File: src/rtl/muldiv_pkg.sv
// Shared types, constants and helpers for the HI/LO multiply/divide sequencer.
package muldiv_pkg;

    typedef enum logic [3:0] {
        MD_MULT  = 4'd0,
        MD_MULTU = 4'd1,
        MD_DIV   = 4'd2,
        MD_DIVU  = 4'd3,
        MD_MADD  = 4'd4,
        MD_MADDU = 4'd5,
        MD_MSUB  = 4'd6,
        MD_MSUBU = 4'd7,
        MD_MTHI  = 4'd8,
        MD_MTLO  = 4'd9
    } muldiv_op_t;

    typedef enum logic [1:0] {
        IDLE = 2'd0,
        MUL  = 2'd1,
        DIV  = 2'd2,
        FIX  = 2'd3
    } muldiv_state_t;

    localparam int DIV_ITERS = 32;

    // Signed flavours sign-extend their operands; the rest zero-extend.
    function automatic logic op_is_signed(input muldiv_op_t o);
        return (o == MD_MULT) || (o == MD_DIV) || (o == MD_MADD) || (o == MD_MSUB);
    endfunction

    // Absolute value for signed operands, pass-through for unsigned ones.
    function automatic logic [31:0] magnitude(input logic [31:0] v, input logic sgn);
        return (sgn && v[31]) ? (32'd0 - v) : v;
    endfunction

    // Product of the 33-bit extended operands, kept modulo 2^64.
    function automatic logic [63:0] mul33(input logic [31:0] a, input logic [31:0] b,
                                          input logic sgn);
        logic [63:0] ea;
        logic [63:0] eb;
        ea = {{32{sgn & a[31]}}, a};
        eb = {{32{sgn & b[31]}}, b};
        return ea * eb;
    endfunction

endpackage

File: src/rtl/muldiv_sequencer_div_step.sv
// One iteration of a radix-2 restoring divider: shift in the next dividend
// bit, try to subtract the divisor, keep the result only if it did not go negative.
module div_step (
    input  logic [32:0] rem_i,
    input  logic [31:0] quo_i,
    input  logic [31:0] dvsr_i,
    output logic [32:0] rem_o,
    output logic [31:0] quo_o
);
    logic [32:0] shifted_s;
    logic [33:0] diff_s;
    logic        unused_s;

    // The remainder always stays below the divisor, so its top bit is never needed.
    assign unused_s = rem_i[32];

    // Trial subtraction and restore decision.
    always_comb begin
        shifted_s = {rem_i[31:0], quo_i[31]};
        diff_s    = {1'b0, shifted_s} - {2'b00, dvsr_i};
        if (diff_s[33]) begin
            rem_o = shifted_s;
            quo_o = {quo_i[30:0], 1'b0};
        end else begin
            rem_o = diff_s[32:0];
            quo_o = {quo_i[30:0], 1'b1};
        end
    end
endmodule

File: src/rtl/muldiv_sequencer.sv
// Multi-cycle multiply/divide controller owning the architectural HI/LO pair.
module muldiv_sequencer
    import muldiv_pkg::*;
#(
    parameter int MUL_LATENCY = 2
) (
    input  logic        clk,
    input  logic        reset,
    input  logic        start,
    input  logic [3:0]  op,
    input  logic [31:0] rs,
    input  logic [31:0] rt,
    input  logic        cancel,
    input  logic        read_hilo,
    output logic        stall,
    output logic        busy,
    output logic        done,
    output logic [31:0] hi,
    output logic [31:0] lo
);
    localparam logic [5:0] MUL_LAST = 6'(MUL_LATENCY - 1);
    localparam logic [5:0] DIV_LAST = 6'(DIV_ITERS - 1);

    muldiv_state_t state_q, state_d;
    muldiv_op_t    op_q, op_d, op_s;
    logic [5:0]    cnt_q, cnt_d;
    logic [31:0]   rs_q, rs_d, rt_q, rt_d;
    logic [32:0]   rem_q, rem_d;
    logic [31:0]   quo_q, quo_d, dvsr_q, dvsr_d;
    logic [31:0]   hi_q, hi_d, lo_q, lo_d;
    logic          done_q, done_d;

    logic [63:0]   prod_s, mul_res_s, acc_s;
    logic [32:0]   step_rem_s;
    logic [31:0]   step_quo_s, fix_quo_s, fix_rem_s;

    assign op_s   = muldiv_op_t'(op);
    assign prod_s = mul33(rs_q, rt_q, op_is_signed(op_q));

    // Multiplier pipe: operands are stable for the whole MUL phase, so the
    // final stage holds the product by the last count.
    generate
        if (MUL_LATENCY > 1) begin : g_pipe
            logic [63:0] pipe_q [MUL_LATENCY-1];
            logic [63:0] pipe_d [MUL_LATENCY-1];

            // Shift the product down the pipe one stage per cycle.
            always_comb begin
                pipe_d[0] = prod_s;
                for (int i = 1; i < MUL_LATENCY - 1; i++) begin
                    pipe_d[i] = pipe_q[i-1];
                end
            end

            // Pipe registers, cleared on reset.
            always_ff @(posedge clk) begin
                if (!reset) begin
                    for (int i = 0; i < MUL_LATENCY - 1; i++) begin
                        pipe_q[i] <= 64'd0;
                    end
                end else begin
                    for (int i = 0; i < MUL_LATENCY - 1; i++) begin
                        pipe_q[i] <= pipe_d[i];
                    end
                end
            end

            assign mul_res_s = pipe_q[MUL_LATENCY-2];
        end else begin : g_nopipe
            assign mul_res_s = prod_s;
        end
    endgenerate

    div_step u_div_step (
        .rem_i  (rem_q),
        .quo_i  (quo_q),
        .dvsr_i (dvsr_q),
        .rem_o  (step_rem_s),
        .quo_o  (step_quo_s)
    );

    // Accumulate variants and divide sign fix-up, evaluated from current HI/LO.
    always_comb begin
        case (op_q)
            MD_MADD, MD_MADDU: acc_s = {hi_q, lo_q} + mul_res_s;
            MD_MSUB, MD_MSUBU: acc_s = {hi_q, lo_q} - mul_res_s;
            default:           acc_s = mul_res_s;
        endcase
        if (op_q == MD_DIV) begin
            fix_quo_s = (rs_q[31] ^ rt_q[31]) ? (32'd0 - quo_q) : quo_q;
            fix_rem_s = rs_q[31] ? (32'd0 - rem_q[31:0]) : rem_q[31:0];
        end else begin
            fix_quo_s = quo_q;
            fix_rem_s = rem_q[31:0];
        end
    end

    // State register.
    always_ff @(posedge clk) begin
        if (!reset) begin
            state_q <= IDLE;
        end else begin
            state_q <= state_d;
        end
    end

    // Next-state logic; cancel always returns to IDLE.
    always_comb begin
        state_d = state_q;
        if (cancel) begin
            state_d = IDLE;
        end else begin
            case (state_q)
                IDLE: begin
                    case (op_s)
                        MD_MULT, MD_MULTU, MD_MADD, MD_MADDU,
                        MD_MSUB, MD_MSUBU: state_d = start ? MUL : IDLE;
                        MD_DIV, MD_DIVU:   state_d = start ? DIV : IDLE;
                        default:           state_d = IDLE;
                    endcase
                end
                MUL:     state_d = (cnt_q == MUL_LAST) ? IDLE : MUL;
                DIV:     state_d = (cnt_q == DIV_LAST) ? FIX : DIV;
                FIX:     state_d = IDLE;
                default: state_d = IDLE;
            endcase
        end
    end

    // Outputs: busy whenever an op is in flight, stall on any collision with it.
    always_comb begin
        busy  = (state_q != IDLE);
        stall = (state_q != IDLE) && (start || read_hilo);
    end

    // Datapath next values: operand latching, iteration and HI/LO writes.
    always_comb begin
        cnt_d  = cnt_q;
        op_d   = op_q;
        rs_d   = rs_q;
        rt_d   = rt_q;
        rem_d  = rem_q;
        quo_d  = quo_q;
        dvsr_d = dvsr_q;
        hi_d   = hi_q;
        lo_d   = lo_q;
        done_d = 1'b0;
        if (cancel) begin
            cnt_d = 6'd0;
        end else begin
            case (state_q)
                IDLE: begin
                    if (start) begin
                        case (op_s)
                            MD_MTHI: hi_d = rs;
                            MD_MTLO: lo_d = rs;
                            default: begin
                                cnt_d  = 6'd0;
                                op_d   = op_s;
                                rs_d   = rs;
                                rt_d   = rt;
                                rem_d  = 33'd0;
                                quo_d  = magnitude(rs, op_s == MD_DIV);
                                dvsr_d = magnitude(rt, op_s == MD_DIV);
                            end
                        endcase
                    end else begin
                        cnt_d = 6'd0;
                    end
                end
                MUL: begin
                    if (cnt_q == MUL_LAST) begin
                        {hi_d, lo_d} = acc_s;
                        done_d       = 1'b1;
                        cnt_d        = 6'd0;
                    end else begin
                        cnt_d = cnt_q + 6'd1;
                    end
                end
                DIV: begin
                    rem_d = step_rem_s;
                    quo_d = step_quo_s;
                    cnt_d = (cnt_q == DIV_LAST) ? 6'd0 : (cnt_q + 6'd1);
                end
                FIX: begin
                    lo_d   = fix_quo_s;
                    hi_d   = fix_rem_s;
                    done_d = 1'b1;
                    cnt_d  = 6'd0;
                end
                default: cnt_d = 6'd0;
            endcase
        end
    end

    // Datapath registers.
    always_ff @(posedge clk) begin
        if (!reset) begin
            cnt_q  <= 6'd0;
            op_q   <= MD_MULT;
            rs_q   <= 32'd0;
            rt_q   <= 32'd0;
            rem_q  <= 33'd0;
            quo_q  <= 32'd0;
            dvsr_q <= 32'd0;
            hi_q   <= 32'd0;
            lo_q   <= 32'd0;
            done_q <= 1'b0;
        end else begin
            cnt_q  <= cnt_d;
            op_q   <= op_d;
            rs_q   <= rs_d;
            rt_q   <= rt_d;
            rem_q  <= rem_d;
            quo_q  <= quo_d;
            dvsr_q <= dvsr_d;
            hi_q   <= hi_d;
            lo_q   <= lo_d;
            done_q <= done_d;
        end
    end

    assign hi   = hi_q;
    assign lo   = lo_q;
    assign done = done_q;

endmodule
File: config.mk
export PLATFORM = asap7
export DESIGN_NAME = muldiv_sequencer
export DESIGN_NICKNAME = d
export VERILOG_FILES = /design/src/rtl/muldiv_pkg.sv /design/src/rtl/muldiv_sequencer_div_step.sv /design/src/rtl/muldiv_sequencer.sv
export SDC_FILE = /design/constraint.sdc
export NUM_CORES = 2
export LEC_CHECK = 0
export BUFFER_PORTS_ARGS = -buffer_cell BUFx4_ASAP7_75t_R
export CAP_MARGIN = 40
export CORE_AREA = 3 3 44.3 44.5
export CORNER = BC
export DETAILED_ROUTE_END_ITERATION = 10
export DIE_AREA = 0 0 47.3 47.5
export PLACE_DENSITY_LB_ADDON = 0.08
export SLEW_MARGIN = 10
export SYNTH_ARGS = -nofsm -noshare
export SYNTH_HDL_FRONTEND = slang
export SYNTH_HIERARCHICAL = 1
export SYNTH_MINIMUM_KEEP_SIZE = 0
export SYNTH_SLANG_ARGS = --single-unit
File: constraint.sdc
# times in ps, capacitances in fF
create_clock -name clk -period 870 [get_ports clk]
set_clock_uncertainty 5 [all_clocks]
set_input_delay 174 -clock clk [delete_from_list [all_inputs] [get_ports clk]]
set_output_delay 174 -clock clk [all_outputs]
set_load 1 [all_outputs]
[After elaboration in Yosys (flattened, before gate mapping)]
Memory sizes are Yosys's and may differ from the RTL's.
Index checks and enable logic that the tools add are counted.
Cells by class
  add/subtract/negate cells: 8
  multiply operators: 1
  div/mod/pow operators: 0
  $lt $le $gt $ge: 0
  eq/ne operators: 25
  shift operators: 0
  multiplexer cells: 40
  bitwise gates (word level): 6
  reductions and logical operators: 24
Operators with widths (count)
  2-to-1 mux 32 bit: 17
  case mux 32 bit (3 select lines): 2
  case mux 32 bit (2 select lines): 2
  case mux 64 bit (2 select lines): 1
  subtractor 1 x 32 -> 32 bit (first input constant): 4
  adder 64 bit: 1
  multiplier 33 x 33 -> 64 bit: 1
  2-to-1 mux 64 bit: 1
  OR reduction 64 bit: 1
  subtractor 64 bit: 1
  subtractor 33 x 32 -> 34 bit: 1
  equality test 4 x 3 -> 1 bit (second input constant): 8
  2-to-1 mux 6 bit: 4
  case mux 6 bit (4 select lines): 1
  equality test 4 x 2 -> 1 bit (second input constant): 3
  AND reduction 5 bit: 2
  OR reduction 2 bit: 5
  equality test 4 bit (second input constant): 2
  logical NOT 4 bit: 2
  2-to-1 mux 1 bit: 8
  case mux 2 bit (4 select lines): 1
  AND reduction 4 bit: 2
  adder 6 x 1 -> 6 bit (second input constant): 1
  equality test 6 x 1 -> 1 bit (second input constant): 1
  19 further kinds: 32
Storage, ports and cells
  register bits: 237
  bits in latches: 0
  bits in writable memories: 64
  ROM bits: 0
  input bits: 73
  output and inout port bits: 67
  logic and storage cells: 116
  memories: 1
Memories
  g_pipe.pipe_q: depth 1, width 64, read ports 1, clocked after memory_dff 0, write ports 1, RTL line muldiv_sequencer.sv:44  | logic [63:0] pipe_q [MUL_LATENCY-1];

[Depth between registers and ports, before layout]
  depth after elaboration: 7
  gate-level depth with buffers: 40
  mapped depth without buffers: 36

[Hierarchy]
Netlist, hierarchy kept.
Modules (own cells, without submodules)
  muldiv_sequencer: times used 1, cells an instance 8094, area each 877.935 um^2
  div_step: times used 1, cells an instance 487, area each 53.217 um^2

[Worst setup path before layout]
OpenSTA, ideal clock, no wires.
  path kind: reg2reg
  from: reg rs_q[1]
  to: mem g_pipe.pipe_q[0][63]
  library setup time: 15.1 ps
  arrival: 965.0 ps
  data required time: 849.9 ps
  slack: -115.1 ps
  stages on the path, launching flop included: 39
  buffers on the path: 5
  cells stage by stage: DFFHQNx1 > BUFx2 > BUFx2 > BUFx2 > BUFx2 > BUFx2 > NOR2x1 > FAx1 > OR2x2 > FAx1 > FAx1 > OR3x1 > AND2x2 > XOR2x2 > FAx1 > INVx1 > FAx1 > XOR2x2 > (+3 left out) > MAJx2 > OA21x2 > OA31x2 > OA21x2 > OA211x2 > OR3x1 > OA21x2 > OA21x2 > OA21x2 > OA21x2 > OA21x2 > MAJx2 > MAJx2 > OR3x1 > OA21x2 > OR4x1 > AOI21x1 > OA21x2
Between the ends
  cells in the longest elaborated chain, start to end: 2
RTL lines
  start, declared: RTL line muldiv_sequencer.sv:27  | logic [31:0] rs_q, rs_d, rt_q, rt_d;
  start signal, assigned: RTL line muldiv_sequencer.sv:212  | rs_q <= rs_d;
  multiplier 33 x 33 -> 64 bit: RTL line muldiv_pkg.sv:43  | return ea * eb;
  2-to-1 mux 64 bit (no source line)
  end, declared: RTL line muldiv_sequencer.sv:44
No other way between the ends.

[Worst setup path in the final report]
  from: reg rs_q[6]
  to: mem g_pipe.pipe_q[0][63]
Same word-level chain as after synthesis.

==> summary.txt <==
1st-iter DRT viols: 1563
share of cells above drive strength 1: 30.9%
Hold Vio Cnt, Final: 0
highest-delay cell along the critical path: DFFHQNx1
status: complete, but fails checks
Fin Hold WS: 37.8 ps
WS Path Type: reg -> reg
Synth warnings: 33
Top Ports: 140
syn_nets: 9670
Leak Pwr: 761 nW
CP max stage delay: 51 ps
area grow syn2layout: 5.13%
HP Class: reg -> reg
initial core utilization: 54.9%
Post-Layout Inst Area: 978 µm²
number of diodes: 0
gr usage total: 12.4%
Pins Over Slew Limit: 0
H-tree depth: 1
setup violators final: 3
dpl hpwl: 19.8 mm
die extent in x: 47.3 µm
Worst-Skew Late Latency: 75 ps
PD cells: 4640 nW/µm²
vias in the first global route: 61886
RSZ-0062 raised after global routing: true
critical path launch point type: flop
final WL: 23.5 mm
gp weighted congestion: 0.648
Max Fclk: 1140 MHz
Worst slew margin: 36.0%
die height: 47.5 µm
fin crit period: 880 ps
post-route antenna net violation count: 0
Clock transition at path regs: 17 ps
utilization after layout: 57.8%
Via Count: 68340
arrival time at the worst endpoint: 940 ps
Wirelength per Cell: 2.59 µm
global-route wire length before repair: 35.7 mm
Placed Instance Area: 960 µm²
Non-Filler Instances: 9072
row count: 152
CP endpoint kind: flop
DIE AREA: 2250 µm²
pin count of the biggest net entering global routing: 139
Setup WS post-layout: -10.3 ps
Synth Instances: 8573
Root Driver: BUFx8
IO Port Bufs: 139
Residual DRC: 0
total CTS buffers: 21
total iterations of the first detailed-routing run: 5
period utilization: 101%
maxcap violations: 0
Congestion Overflow GR: 0
measured slew at the worst slew-check pin: 205 ps
CTS Buffer Depth: 3
critical path peak fanout: 11
mapped cell area: 930 µm²
CTS tree: done
Syn Area/Cell: 0.109 µm²
critical path data required time: 930 ps
placed cell count: 8957
CTS sink count: 300
nets@finish: 9774
CTS Hold Buffers Added: 0
worst vdd ir: 2.86 mV
failing checks: negative setup slack
vias per inst: 7.53
Core Region: 1690 µm²
-- per-stage QoR --
| step | setup slack (ps) | total power [mW] | setup TNS [ps] |
|---|---|---|---|
| floorplan | -41.3 | 3.49 | -106 |
| global placement | -28.7 | 3.91 | -77.5 |
| detailed placement | -28.8 | 3.93 | -78.9 |
| CTS | -2.23 | 4.48 | -2.47 |
| global route | -36.2 | 4.68 | -112 |
| finish | -10.3 | 4.53 | -24.2 |
-- cells in the final DEF (no fill, tap or decap), drive strengths merged, types with 14 or more instances in the layout --
cell type,n
XNOR2,514
AO211,16
XOR2,237
AO221,67
NOR2,1071
MAJ,186
AOI21,44
AO21,391
OR2,236
DFFHQN,300
OA211,247
AND3,216
OR3,174
OAI21,63
OA21,217
AO32,34
AND4,57
AND2,300
BUF,634
NAND2,308
INV,2138
AO22,17
AND5,17
AO31,14
AOI211,38
OR4,31
FA,1024
OA31,20
-- area by class of cell --
cell class | count | area (µm²)
clock buffer | 28 | 7.99
timing repair buffer | 606 | 64.9
clock inverter | 9 | 1.74
tap | 381 | 11.1
fill | 9673 | 715
sequential | 300 | 87.6
inverter | 2132 | 93.4
multi-input combinational | 5616 | 711
-- flip-flops by register name, summed over array words and instances (netlist names) --
register       flops
rs_q              32
g_pipe.pipe_q     64
hi                32
quo_q             32
dvsr_q            31
op_q               4
rem_q             32
state_q            2
done               1
lo                32
rt_q              32
cnt_q              6
-- what timing repair did --
action / CTS / global route
hold endpoints to repair: 0 / 0
setup endpoints to repair: 3 / 9
setup buffers: 43 / 31
cloned: 0 / 0
gates resized for setup: 14 / 10
pin swaps: 39 / 34
-- worst paths after layout --
check	endpoint	cells past startpoint	from	slack (ps)
min	quo_q[20]	1	quo_q[20]	38
max reg2reg	g_pipe.pipe_q[0][63]	36	rs_q[6]	-10
max	g_pipe.pipe_q[0][63]	36	rs_q[6]	-10
min reg2reg	quo_q[20]	1	quo_q[20]	38
-- critical path: cells and delay by family (launching register included) --
family | cells | cell delay [ps]
AOI/OAI and AO/OA | 10 | 183
xor gates and xnor gates | 1 | 26
adders and majority gates | 10 | 296
buffers and inverters | 10 | 173
DFF | 1 | 51
and+or+nand+nor | 5 | 119
-- layer usage --
metal	vias to the layer above	wire length (µm)	GRT usage [%]
M7	-	0	0
M4	294	3230	3.54
M3	4688	11300	24.8
M6	2	20	0
M2	39400	8510	30.6
M1	23937	-	-
M5	19	366	1.26
-- power breakdown --
part           internal, mW  leakage [nW]  switching, mW
Clock                 0.270          8.93          0.236
Sequential            0.616          49.2         0.0967
Combinational          1.58           703           1.73
Total                  2.47           761           2.06
Note: power is estimated with default switching activity, not from simulation.
